$ cat src/rtl/apb_master_arb_if.sv
// APB bus bundle shared by the arbitrating master and the slave it drives.
interface apb_master_arb_if;
    logic        psel;
    logic        penable;
    logic        pwrite;
    logic [31:0] paddr;
    logic [31:0] pwdata;
    logic [3:0]  pstrb;
    logic [31:0] prdata;
    logic        pready;
    logic        pslverr;

    modport master (
        output psel,
        output penable,
        output pwrite,
        output paddr,
        output pwdata,
        output pstrb,
        input  prdata,
        input  pready,
        input  pslverr
    );

    modport slave (
        input  psel,
        input  penable,
        input  pwrite,
        input  paddr,
        input  pwdata,
        input  pstrb,
        output prdata,
        output pready,
        output pslverr
    );
endinterface

$ cat src/rtl/apb_master_arb.sv
// Two-requester APB master: round-robin arbitration, one transfer at a time
// through IDLE -> SETUP -> ACCESS, with a saturating wait-state counter and a
// sticky timeout flag.
module apb_master_arb #(
    parameter int unsigned WAIT_LIMIT = 16
) (
    input  logic        pclk,
    input  logic        preset,

    input  logic        m0_req,
    input  logic        m0_write,
    input  logic [31:0] m0_addr,
    input  logic [31:0] m0_wdata,
    input  logic [3:0]  m0_strb,
    output logic        m0_done,

    input  logic        m1_req,
    input  logic        m1_write,
    input  logic [31:0] m1_addr,
    input  logic [31:0] m1_wdata,
    input  logic [3:0]  m1_strb,
    output logic        m1_done,

    output logic [31:0] rsp_rdata,
    output logic        rsp_slverr,
    output logic        busy,
    output logic        timeout_err,

    apb_master_arb_if.master apb
);

    typedef enum logic [1:0] {
        ST_IDLE   = 2'd0,
        ST_SETUP  = 2'd1,
        ST_ACCESS = 2'd2
    } state_t;

    localparam logic [7:0] WAIT_LIMIT_W = 8'(WAIT_LIMIT);

    state_t      state;
    state_t      state_next;

    logic        start_xfer;
    logic        finish_xfer;

    logic        elig0;
    logic        elig1;
    logic        grant_any;
    logic        grant_m1;

    logic        last_m1;
    logic        owner_m1;

    logic        sel_write;
    logic [31:0] sel_addr;
    logic [31:0] sel_wdata;
    logic [3:0]  sel_strb;

    logic [7:0]  wait_cnt;
    logic [7:0]  wait_inc;

    // A requester whose done pulse is showing this cycle is not eligible, so a
    // held req is not mistaken for a fresh one; ties go to whoever lost last.
    always_comb begin
        elig0     = m0_req & ~m0_done;
        elig1     = m1_req & ~m1_done;
        grant_any = elig0 | elig1;
        grant_m1  = elig1 & (~elig0 | ~last_m1);
    end

    // Steer the winning requester's transfer fields toward the bus registers.
    always_comb begin
        sel_write = m0_write;
        sel_addr  = m0_addr;
        sel_wdata = m0_wdata;
        sel_strb  = m0_strb;
        if (grant_m1) begin
            sel_write = m1_write;
            sel_addr  = m1_addr;
            sel_wdata = m1_wdata;
            sel_strb  = m1_strb;
        end
    end

    // State register for the bus sequencer.
    always_ff @(posedge pclk) begin
        if (preset) begin
            state <= ST_IDLE;
        end else begin
            state <= state_next;
        end
    end

    // Next-state logic plus the PSEL/PENABLE/busy decode of the current state.
    always_comb begin
        state_next  = state;
        start_xfer  = 1'b0;
        finish_xfer = 1'b0;
        apb.psel    = 1'b0;
        apb.penable = 1'b0;
        busy        = 1'b0;
        case (state)
            ST_IDLE: begin
                if (grant_any) begin
                    state_next = ST_SETUP;
                    start_xfer = 1'b1;
                end
            end
            ST_SETUP: begin
                apb.psel   = 1'b1;
                busy       = 1'b1;
                state_next = ST_ACCESS;
            end
            ST_ACCESS: begin
                apb.psel    = 1'b1;
                apb.penable = 1'b1;
                busy        = 1'b1;
                if (apb.pready) begin
                    state_next  = ST_IDLE;
                    finish_xfer = 1'b1;
                end
            end
            default: begin
                state_next = ST_IDLE;
            end
        endcase
    end

    // Capture the winner's request on the grant edge; the bus fields then hold
    // until the next grant, and reads leave the old write data in place.
    always_ff @(posedge pclk) begin
        if (preset) begin
            last_m1    <= 1'b1;
            owner_m1   <= 1'b0;
            apb.pwrite <= 1'b0;
            apb.paddr  <= 32'h0;
            apb.pwdata <= 32'h0;
            apb.pstrb  <= 4'h0;
        end else if (start_xfer) begin
            last_m1    <= grant_m1;
            owner_m1   <= grant_m1;
            apb.pwrite <= sel_write;
            apb.paddr  <= sel_addr;
            if (sel_write) begin
                apb.pwdata <= sel_wdata;
                apb.pstrb  <= sel_strb;
            end else begin
                apb.pstrb  <= 4'h0;
            end
        end
    end

    // Completion: pulse the owner's done for one cycle and latch the response.
    always_ff @(posedge pclk) begin
        if (preset) begin
            m0_done    <= 1'b0;
            m1_done    <= 1'b0;
            rsp_rdata  <= 32'h0;
            rsp_slverr <= 1'b0;
        end else begin
            m0_done <= finish_xfer & ~owner_m1;
            m1_done <= finish_xfer & owner_m1;
            if (finish_xfer) begin
                rsp_slverr <= apb.pslverr;
                if (!apb.pwrite) begin
                    rsp_rdata <= apb.prdata;
                end
            end
        end
    end

    // Saturating increment so a stuck slave cannot wrap the counter back
    // below the timeout threshold.
    always_comb begin
        wait_inc = (wait_cnt == 8'hFF) ? 8'hFF : wait_cnt + 8'd1;
    end

    // Count ACCESS wait states and raise the sticky timeout once the limit is
    // reached; the transfer itself keeps waiting for PREADY.
    always_ff @(posedge pclk) begin
        if (preset) begin
            wait_cnt    <= 8'h0;
            timeout_err <= 1'b0;
        end else if (state == ST_ACCESS) begin
            if (apb.pready) begin
                wait_cnt <= 8'h0;
            end else begin
                wait_cnt <= wait_inc;
                if (wait_inc >= WAIT_LIMIT_W) begin
                    timeout_err <= 1'b1;
                end
            end
        end
    end

endmodule
$ cat src/flat_wrapper.sv
// flat-port wrapper written by rule: the top's interface ports become plain ports
module apb_master_arb_flat 
#(
    parameter int unsigned WAIT_LIMIT = 16
)
  (pclk, preset, m0_req, m0_write, m0_addr, m0_wdata, m0_strb, m0_done, m1_req, m1_write, m1_addr, m1_wdata, m1_strb, m1_done, rsp_rdata, rsp_slverr, busy, timeout_err, apb_psel, apb_penable, apb_pwrite, apb_paddr, apb_pwdata, apb_pstrb, apb_prdata, apb_pready, apb_pslverr);
  apb_master_arb_if apb_i ();
  input  logic pclk;
  input  logic preset;
  input  logic m0_req;
  input  logic m0_write;
  input  logic [31:0] m0_addr;
  input  logic [31:0] m0_wdata;
  input  logic [3:0] m0_strb;
  output logic m0_done;
  input  logic m1_req;
  input  logic m1_write;
  input  logic [31:0] m1_addr;
  input  logic [31:0] m1_wdata;
  input  logic [3:0] m1_strb;
  output logic m1_done;
  output logic [31:0] rsp_rdata;
  output logic rsp_slverr;
  output logic busy;
  output logic timeout_err;
  output wire logic [$bits(apb_i.psel)-1:0] apb_psel;
  output wire logic [$bits(apb_i.penable)-1:0] apb_penable;
  output wire logic [$bits(apb_i.pwrite)-1:0] apb_pwrite;
  output wire logic [$bits(apb_i.paddr)-1:0] apb_paddr;
  output wire logic [$bits(apb_i.pwdata)-1:0] apb_pwdata;
  output wire logic [$bits(apb_i.pstrb)-1:0] apb_pstrb;
  input wire logic [$bits(apb_i.prdata)-1:0] apb_prdata;
  input wire logic [$bits(apb_i.pready)-1:0] apb_pready;
  input wire logic [$bits(apb_i.pslverr)-1:0] apb_pslverr;
  assign apb_psel = apb_i.psel;
  assign apb_penable = apb_i.penable;
  assign apb_pwrite = apb_i.pwrite;
  assign apb_paddr = apb_i.paddr;
  assign apb_pwdata = apb_i.pwdata;
  assign apb_pstrb = apb_i.pstrb;
  assign apb_i.prdata = apb_prdata;
  assign apb_i.pready = apb_pready;
  assign apb_i.pslverr = apb_pslverr;
  apb_master_arb #(.WAIT_LIMIT(WAIT_LIMIT)) u_core (.pclk(pclk), .preset(preset), .m0_req(m0_req), .m0_write(m0_write), .m0_addr(m0_addr), .m0_wdata(m0_wdata), .m0_strb(m0_strb), .m0_done(m0_done), .m1_req(m1_req), .m1_write(m1_write), .m1_addr(m1_addr), .m1_wdata(m1_wdata), .m1_strb(m1_strb), .m1_done(m1_done), .rsp_rdata(rsp_rdata), .rsp_slverr(rsp_slverr), .busy(busy), .timeout_err(timeout_err), .apb(apb_i));
endmodule
$ cat config.mk
export PLATFORM = ihp-sg13g2
export DESIGN_NAME = apb_master_arb_flat
export DESIGN_NICKNAME = d
export VERILOG_FILES = /design/src/rtl/apb_master_arb_if.sv /design/src/rtl/apb_master_arb.sv /design/src/flat_wrapper.sv
export SDC_FILE = /design/constraint.sdc
export NUM_CORES = 1
export LEC_CHECK = 0
export ABC_AREA = 1
export ABC_CLOCK_PERIOD_IN_PS = 2000
export BUFFER_PORTS_ARGS = -buffer_cell sg13g2_buf_4
export CAP_MARGIN = 20
export CORE_ASPECT_RATIO = 1.25
export CORE_MARGIN = 30
export CORE_UTILIZATION = 40
export CTS_BUF_LIST = sg13g2_buf_16
export DETAILED_ROUTE_END_ITERATION = 8
export HOLD_SLACK_MARGIN = 0.1
export PLACE_DENSITY = 0.68
export SLEW_MARGIN = 30
export SYNTH_ARGS = -nofsm -noshare
export SYNTH_HDL_FRONTEND = slang
export SYNTH_SLANG_ARGS = --single-unit
$ cat constraint.sdc
create_clock -name pclk -period 2 [get_ports pclk]
set_clock_uncertainty 0.1 [all_clocks]
set_input_delay 0.1 -clock pclk [delete_from_list [all_inputs] [get_ports pclk]]
set_output_delay 0.1 -clock pclk [all_outputs]
set_load 0.02 [all_outputs]
==> impl_metrics.csv, run 1 <==
group,metric,value,unit
synth,seq_area_frac_synth,52.6,%
worst_setup_path,r2r_cells,9,
layout,fill_cells,995,
synth,syn-instance-count,664,
clock_tree,cts_root_buffer,"buf_16",
synth,synth.top_cells.by_area,"dfrbpq_1 (53%), a21oi_1 (12%), nor2b_1 (5.8%), o21ai_1 (5.6%), nor3_2 (4.6%)",
synth,ys_seq_elements,117,
timing,tns,0,ps
synth,yosys.area_share.xor_xnor,0.400,%
clock_tree,clk_latency,280,ps
worst_setup_path,max_stage_delay,400,ps
clock_tree,ctsLongestPathBuffers,3,
die,start_util,40.8,%
route,avgViaCountPerCell,5.11,
layout,layout_common_cells,"buf_4 (283), dlygate4sd3_1 (171), a21oi_1 (149), dfrbpq_1 (117), tiehi (117)",
worst_setup_path,crit_arrival,1890,ps
worst_setup_path,cp_max_fo,8,
power_and_ir_drop,p_leak,623,nW
synth,avgSynthCellArea,16.4,µm²
clock_tree,cts_setup_buffers,0,
die,die_w,208,µm
clock_tree,htreeDepth,5,
worst_setup_path,rrSetupSlack,170,ps
placement,io_buffers,283,
placement,gp_congestion,0.603,
synth,synth_largest_area_cell,"dfrbpq_1",
outcome,violations,"max-fanout violations",
clock_tree,cts_sinks,117,
route,firstDrtPassIters,4,
timing,maxSlewViolCount,0,
synth,yosys_warnings,1,
timing,setup_viol,0,
clock_tree,cts_tree,"done",
timing,final_hold_viol_count,0,
worst_setup_path,cp_cell_sequence,"inv_1 -> nand3_1 -> nand2_2 -> buf_1 -> buf_1 -> buf_1 -> nand2_1 -> a21oi_1 -> dlygate4sd3_1",
synth,synth_simple_gate_area_share,20.3,%
die,num_rows,48,
outcome,status,"complete, but fails checks",
synth,yosys.area.top_type_share,52.6,%
synth,synth_comb_area_leader,"simple AND/OR/NAND/NOR gates",
route,dr_total_vias,6729,
run,maxCapViolations,0,
worst_setup_path,crit_type,"reg -> reg",
worst_setup_path,crit_top_cell,"buf_1",
timing,fin_crit_sh,91.7,%
placement,hpwlAfterDp,26.9,mm
power_and_ir_drop,peakVddDrop,0.00941,V
worst_setup_path,critPathLaunch,"u_core.m0_done",
worst_setup_path,critical-path-slowest-cell,"dlygate4sd3_1",
grt,grt_antenna_before_repair,0,
grt,grt_max_degree,17,
grt,grt_pass1_vias,7118,
timing,finalWorstPathRequiredPeriod,1830,ps
layout,area_growth,91.7,%
grt,grtUsageTotal,9.97,%
layout,layout_commonest_cell,"buf_4",
layout,nets,1483,
worst_setup_path,r2r-end,"u_core.apb.paddr[22]",
placement,placed_area,0.0158,mm²
worst_setup_path,path_delay_family,"buffers and inverters",
die,dieHeight,245,µm
timing,fmax,545,MHz
timing,worstMarginPinSlew,399,ps
worst_setup_path,r2r_start,"u_core.m0_done",
layout,drive_gt1_share,31.7,%
route,avgRoutedWirePerCell,29.2,µm
power_and_ir_drop,power_density,461,mW/mm²
synth,synth_flop_cell,"dfrbpq_1",
worst_setup_path,cp.buffers_inverters,5,
route,route.detailed.drc,0,
grt,grt_pass1_wl,55.6,mm
worst_setup_path,cp.depth,9,
layout,insertedDiodeCount,0,
route,wl,38.5,mm
die,coreArea,0.0267,mm²
grt,grt_overflow_total,0,
clock_tree,clk_pin_slew,20,ps
synth,muxShareOfSynthArea,0,%
worst_setup_path,crit_path_end,"u_core.apb.paddr[22]",
hold_path,min_path_type,"in -> reg",
synth,ys_types,25,
worst_setup_path,crit_required,2060,ps
worst_setup_path,end_kind,"register",
die,pin_count,284,
timing,drv_fanout,1,
timing,slew_headroom,84.1,%
die,tap-cell-count,0,
synth,synth_compound_area_share,18.5,%
synth,synth_area,0.0109,mm²
layout,final_area,0.0209,mm²
route,postRouteAntennaNets,0,
route,drtIter0Drc,374,
clock_tree,cts_buffers,49,
timing,rsz0062_at_grt,"false",
timing,whs,113,ps
worst_setup_path,startpoint_type,"register",
die,die-area,0.0508,mm²
[tightest hold or removal path, delay by kind of cell]
family                 cells  cell delay (ps)
buffers and inverters      1               60
and+or+nand+nor            3              240
AOI/OAI and AO/OA          1               50
[how the worst min path moves through the flow]
stage | endpoint | start | depth (start not counted)
after floorplan | u_core.apb.paddr[24] | m0_addr[24] | 2
after CTS | u_core.apb.pwdata[10] | m1_wdata[10] | 5
after global routing | u_core.apb.pwdata[10] | m1_wdata[10] | 5
after detailed placement | u_core.m0_done | u_core.owner_m1 | 1
final | u_core.apb.pwdata[26] | m1_wdata[26] | 5
after global placement | u_core.m0_done | u_core.owner_m1 | 1
[stage by stage]
step | std cells | setup WS, ps | power [mW] | util [%]
floorplan | 780 | 804 | 4.06 | -
global placement | 1085 | 302 | 4.59 | 59.1
finish | 1316 | 167 | 9.62 | 78.1
CTS | 1316 | 65.0 | 9.60 | 78.1
global route | 1316 | 20.9 | 9.90 | 78.1
detailed placement | 1085 | 264 | 4.59 | 59.1
[flip-flops by register name (all words and copies together), names as in the netlist]
register / count
u_core.apb.paddr: 32
u_core.state: 2
u_core.rsp_rdata: 32
u_core.apb.pwrite: 1
u_core.apb.pstrb: 4
u_core.rsp_slverr: 1
u_core.last_m1: 1
u_core.timeout_err: 1
u_core.m1_done: 1
u_core.owner_m1: 1
u_core.m0_done: 1
u_core.apb.pwdata: 32
u_core.wait_cnt: 8
[cell usage after synthesis (5+ instances only)]
master and instances:
a21oi_1 149, buf_1 21, buf_2 15, buf_4 8
buf_8 8, dfrbpq_1 117, inv_1 45, nand2_1 60
nand2_2 5, nand2b_1 7, nor2_2 34, nor2b_1 70
nor3_1 5, nor3_2 31, o21ai_1 67
[power by group]
group          internal (mW)  switching (mW)
Sequential              3.42          0.0826
Clock                   3.56            1.17
Combinational          0.775           0.616
Total                   7.75            1.87
[kinds of logic (layout without fill, tap and decap cells)]
kind of cell    count (synthesis)  after routing
buf+inv                       100            636
compound gates                220            220
flops                         117            117
other cells                     1            117
simple gates                  223            223
xor+xnor                        3              3
[cell type report]
cell class                 count  area (µm²)  share of cell area, %
multi-input combinational    446        4280                   20.5
clock buffer                  49        2220                   10.6
timing repair buffer         528        7450                   35.7
sequential                   117        5730                   27.4
tie                          117         849                   4.07
clock inverter                11        59.9                  0.287
inverter                      48         292                   1.40
[timing repair]
| item | in CTS | in global routing |
|---|---|---|
| hold endpoints to repair | 116 | 0 |
| setup endpoints to repair | 0 | 25 |
| gates resized for setup | 0 | 4 |
| hold buffers | 171 | 0 |
[metal layers]
metal	GRT usage, %	wire length (µm)
Metal2	24.2	19700
Metal3	15.6	17000
Metal4	1.05	1700
Metal5	0	21
Note: power is estimated with default switching activity, not from simulation.
==> inputs of run 2 (changes only) <==
- ABC_CLOCK_PERIOD_IN_PS: 2000 -> 2350
- clock period: 2 -> 2.35 ns (I/O delays scaled with it)
==> impl_metrics.csv, run 2 (synthesis gave the netlist of run 1 again) <==
group,metric,value,unit
outcome,status,"complete, but fails checks",
outcome,violations,"max-fanout violations",
route,wl,39.4,mm
grt,grt-busiest-layer,"Metal2",
worst_setup_path,r2r_start,"u_core.m0_done",
route,dr_total_vias,6906,
layout,layout_common_cells,"buf_4 (283), dlygate4sd3_1 (165), a21oi_1 (149), dfrbpq_1 (117), tiehi (117)",
layout,insertedDiodeCount,0,
grt,grtUsageTotal,10.2,%
clock_tree,cts_sinks,117,
power_and_ir_drop,p_sw_share,19.6,%
worst_setup_path,startpoint_type,"register",
die,start_util,40.8,%
worst_setup_path,path_delay_family,"buffers and inverters",
grt,grtUsagemetal3,15.5,%
clock_tree,htreeDepth,5,
placement,gp_congestion,0.592,
placement,io_buffers,283,
placement,hpwlAfterDp,27.3,mm
grt,grt_antenna_before_repair,0,
route,drtIter0Drc,462,
route,firstDrtPassIters,4,
placement,dp.cells,1085,
route,avgViaCountPerCell,5.27,
worst_setup_path,r2r_cells,13,
worst_setup_path,critPathLaunch,"u_core.m0_done",
worst_setup_path,critical-path-slowest-cell,"dlygate4sd3_1",
layout,drive_gt1_share,31.8,%
power_and_ir_drop,peakVddDrop,0.00727,V
layout,reg.largest.list,"u_core.apb.paddr: 32 flops, u_core.apb.pwdata: 32 flops, u_core.rsp_rdata: 32 flops",
timing,fin_crit_sh,90.0,%
worst_setup_path,r2r-end,"u_core.apb.pwdata[3]",
die,die-area,0.0508,mm²
power_and_ir_drop,p_seq_share,36.3,%
die,die_w,208,µm
die,dieHeight,245,µm
timing,tns,0,ps
power_and_ir_drop,p_switching,1.61,mW
clock_tree,ctsLongestPathBuffers,3,
timing,finalWorstPathRequiredPeriod,2110,ps
timing,fmax,473,MHz
die,coreArea,0.0267,mm²
clock_tree,clk_pin_slew,20,ps
clock_tree,cts_buffers,49,
worst_setup_path,crit_path_end,"u_core.apb.pwdata[3]",
layout,area_growth,90.7,%
power_and_ir_drop,power_density,395,mW/mm²
route,route.detailed.drc,0,
clock_tree,cts_tree,"done",
worst_setup_path,crit_type,"reg -> reg",
layout,layoutNonFillerInstCount,1310,
timing,rsz0062_at_grt,"false",
worst_setup_path,cp_cell_sequence,"inv_1 -> nand3_1 -> nand2_2 -> buf_2 -> buf_1 -> buf_1 -> buf_1 -> buf_1 -> nor2b_1 -> a21oi_1 -> dlygate4sd3_1 -> nor2b_1 -> nor3_2",
worst_setup_path,rrSetupSlack,240,ps
die,num_rows,48,
grt,grt_max_degree,17,
timing,whs,114,ps
grt,grt_util_metal4,0.568,%
layout,layout_commonest_cell,"buf_4",
grt,grt_pass1_vias,7180,
grt,grt_pass1_wl,56.5,mm
timing,final_hold_viol_count,0,
worst_setup_path,cp_max_fo,8,
timing,drv_fanout,1,
worst_setup_path,cp.depth,13,
clock_tree,clk_latency,290,ps
worst_setup_path,crit_arrival,2170,ps
power_and_ir_drop,power.share.clock,49.0,%
power_and_ir_drop,p_leak,628,nW
die,pin_count,284,
clock_tree,cts_root_buffer,"buf_16",
timing,setup_viol,0,
route,postRouteAntennaNets,0,
route,avgRoutedWirePerCell,30.1,µm
layout,final_core_util,77.7,%
worst_setup_path,crit_top_cell,"buf_1",
worst_setup_path,end_kind,"register",
worst_setup_path,max_stage_delay,380,ps
run,maxCapViolations,0,
timing,slew_headroom,83.8,%
worst_setup_path,crit_required,2400,ps
hold_path,min_path_type,"in -> reg",
die,tap-cell-count,0,
power_and_ir_drop,combPwrFrac,14.7,%
power_and_ir_drop,intPower,6.61,mW
grt,gr-usage-metal2,26.1,%
worst_setup_path,cp.buffers_inverters,7,
timing,maxSlewViolCount,0,
grt,grt_overflow_total,0,
timing,worstMarginPinSlew,407,ps
layout,nets,1477,
-- run 2: worst min-delay path by stage --
stage                    startpoint                     to  slack, ps  cells after the start
global route           m1_wdata[11]  u_core.apb.pwdata[11]        110                      5
finish                  m1_wdata[9]   u_core.apb.pwdata[9]        110                      5
floorplan               m0_addr[24]   u_core.apb.paddr[24]        130                      2
detailed placement  u_core.owner_m1         u_core.m0_done        160                      1
global placement    u_core.owner_m1         u_core.m0_done        160                      1
CTS                    m1_wdata[30]  u_core.apb.pwdata[30]        100                      5
-- run 2: power by group through the flow --
stage | sequential (mW) | clock, mW | combinational, mW
2_1_floorplan | 3.07 | 0 | 0.387
3_3_place_gp | 2.99 | 0 | 0.920
3_5_place_dp | 2.99 | 0 | 0.922
4_1_cts | 2.98 | 4.03 | 1.17
5_1_grt | 2.99 | 4.16 | 1.30
6_report | 2.98 | 4.03 | 1.20
-- run 2: area by class of cell --
type                            instances  area [µm²]
Clock buffer                           49        2220
Clock inverter                         11        59.9
Fill cell                            1012        5960
Inverter                               48         292
Multi-Input combinational cell        446        4280
Sequential cell                       117        5730
Tie cell                              117         849
Timing Repair Buffer                  522        7350
-- run 2: per-layer routing --
metal   wire length [µm]  up-vias  part of all wire (%)
Metal5                 5        -                 0.013
Metal1                 -     3469                     -
Metal4              1580        2                   4.0
Metal3             17100      217                    43
Metal2             20700     3218                    53
-- run 2: through the flow --
stage	setup slack (ps)	power (mW)	area, µm²
floorplan	1150	3.45	11700
global placement	589	3.91	15800
detailed placement	548	3.92	15800
CTS	170	8.18	20800
global route	53.7	8.45	20800
finish	236	8.21	20800
-- run 2: worst min-delay path: cells and delay by family --
family / cells / cell delay, ps
buffers and inverters: 1 / 60
and+or+nand+nor: 3 / 230
AOI/OAI and AO/OA: 1 / 50
-- run 2: timing repair --
action | 4_1_cts | 5_1_grt
hold buffers | 164 | 1
endpoints found under the setup margin | 0 | 5
hold endpoints to repair | 116 | 1
resized for setup | 0 | 2
setup buffers | 0 | 0
==> inputs of run 3 (changes only) <==
- CELL_PAD_IN_SITES_DETAIL_PLACEMENT: not set -> 0
- CELL_PAD_IN_SITES_GLOBAL_PLACEMENT: not set -> 1
- CORE_ASPECT_RATIO: 1.25 -> 1.2
- PLACE_DENSITY: 0.68 -> not set
- PLACE_DENSITY_LB_ADDON: not set -> 0.1
==> impl_metrics.csv, run 3 (synthesis gave the netlist of run 1 again) <==
group,metric,value,unit
run,maxCapViolations,0,
route,route.metal4.wl,452,µm
worst_setup_path,crit_required,2410,ps
route,route.detailed.drc,0,
worst_setup_path,startpoint_type,"register",
hold_path,min_path_type,"in -> reg",
die,pin_count,284,
die,coreArea,0.0267,mm²
die,die-area,0.0507,mm²
clock_tree,cts_root_buffer,"buf_16",
grt,grt_overflow_total,0,
timing,finalWorstPathRequiredPeriod,2170,ps
layout,area_growth,90.3,%
layout,final_core_util,77.7,%
die,start_util,40.8,%
timing,slew_headroom,83.8,%
layout,fill_cells,1051,
layout,layout_common_cells,"buf_4 (283), dlygate4sd3_1 (164), a21oi_1 (149), dfrbpq_1 (117), tiehi (117)",
placement,io_buffers,283,
layout,nets,1473,
route,dr_total_vias,6480,
worst_setup_path,r2r_cells,14,
route,wl,36.0,mm
route,avgRoutedWirePerCell,27.6,µm
timing,worstMarginPinSlew,406,ps
worst_setup_path,max_stage_delay,370,ps
hold_path,worstHoldPathCells,5,
clock_tree,cts_sinks,117,
grt,grt_pass1_wl,53.5,mm
layout,insertedDiodeCount,0,
timing,fin_crit_sh,92.3,%
worst_setup_path,end_kind,"register",
worst_setup_path,crit_arrival,2220,ps
worst_setup_path,cp_cell_sequence,"inv_1 -> nand3_1 -> nand2_2 -> buf_2 -> buf_1 -> buf_1 -> buf_1 -> buf_1 -> buf_2 -> nor2b_1 -> a21oi_1 -> dlygate4sd3_1 -> nor2b_1 -> nor3_2",
clock_tree,cts_buffers,49,
timing,setup_ws,181,ps
placement,dp.cells,1082,
grt,grt_max_degree,17,
clock_tree,clk_latency,280,ps
worst_setup_path,crit_type,"reg -> reg",
timing,drv_fanout,1,
timing,fmax,461,MHz
clock_tree,ctsLongestPathBuffers,3,
timing,maxSlewViolCount,0,
worst_setup_path,crit_top_cell,"buf_1",
timing,whs,106,ps
timing,final_hold_viol_count,0,
placement,pre_cts_ws,412,ps
grt,grt_antenna_before_repair,0,
power_and_ir_drop,peakVddDrop,0.0127,V
die,num_rows,47,
timing,tns,0,ps
placement,hpwlAfterDp,26.2,mm
timing,setup_viol,0,
die,dieHeight,241,µm
layout,layout_commonest_cell,"buf_4",
clock_tree,clk_pin_slew,20,ps
route,postRouteAntennaNets,0,
layout,layoutNonFillerInstCount,1306,
clock_tree,cts_tree,"done",
route,wl_metal2,18.1,mm
route,firstDrtPassIters,4,
placement,gp_congestion,0.617,
grt,grt_pass1_vias,7058,
route,drtIter0Drc,241,
power_and_ir_drop,p_leak,618,nW
outcome,status,"complete, but fails checks",
route,wl_metal3,17.5,mm
worst_setup_path,critical-path-slowest-cell,"dlygate4sd3_1",
die,tap-cell-count,0,
timing,rsz0062_at_grt,"false",
clock_tree,htreeDepth,5,
layout,drive_gt1_share,31.9,%
worst_setup_path,cp_max_fo,8,
outcome,violations,"max-fanout violations",
grt,grtUsageTotal,9.38,%
power_and_ir_drop,power_density,394,mW/mm²
die,die_w,211,µm
layout,reg.largest.list,"u_core.apb.paddr: 32 flops, u_core.apb.pwdata: 32 flops, u_core.rsp_rdata: 32 flops",
route,avgViaCountPerCell,4.96,
-- run 3: changes by cell type in the layout (fill, tap and decap cells not counted) --
cell	before	now
buf_1	69	66
dlygate4sd3_1	165	164
-- run 3: area by class of cell --
class                   instances  area [µm²]  share of cell area, %
clock inverters                11        59.9                  0.289
clock buffers                  49        2220                   10.7
repair buffers                518        7310                   35.2
multi-input cells             446        4280                   20.6
tie cells                     117         849                   4.09
flip-flops and latches        117        5730                   27.6
inverters                      48         292                   1.41
-- run 3: repair_timing --
item,CTS,global route
setup endpoints to repair,0,4
hold endpoints to repair,115,0
setup buffers,0,0
hold buffers,164,0
gates resized for setup,0,3
-- run 3: worst paths after layout --
kind                        start  slack [ps]                     to
setup / recovery   u_core.m0_done         180  u_core.apb.pwdata[27]
hold / removal         m1_strb[0]         110    u_core.apb.pstrb[0]
setup reg to reg   u_core.m0_done         180  u_core.apb.pwdata[27]
hold reg to reg   u_core.owner_m1         170         u_core.m0_done
-- run 3: power breakdown --
group          total (mW)  internal [mW]  switching, mW
sequential           2.98           2.91         0.0681
clock                4.02           3.03          0.991
combinational        1.17          0.661          0.505
-- run 3: worst max-delay path, delay by kind of cell, from the launching register on --
family	cells	cell delay (ps)
AO/OA/AOI/OAI	1	60
buffers and inverters	8	1300
flip-flops	1	170
AND/OR/NAND/NOR	5	420
-- run 3: metrics by stage --
stage               power, mW  instance area (µm²)
floorplan                3.45                11700
global placement         3.90                15800
detailed placement       3.91                15800
CTS                      8.17                20700
global route             8.41                20700
finish                   8.17                20700
-- run 3: metal layers --
metal   part of all wire (%)  track usage [%]
Metal5                     0                0
Metal4                   1.3                0
Metal3                    49             16.3
Metal2                    50             21.8
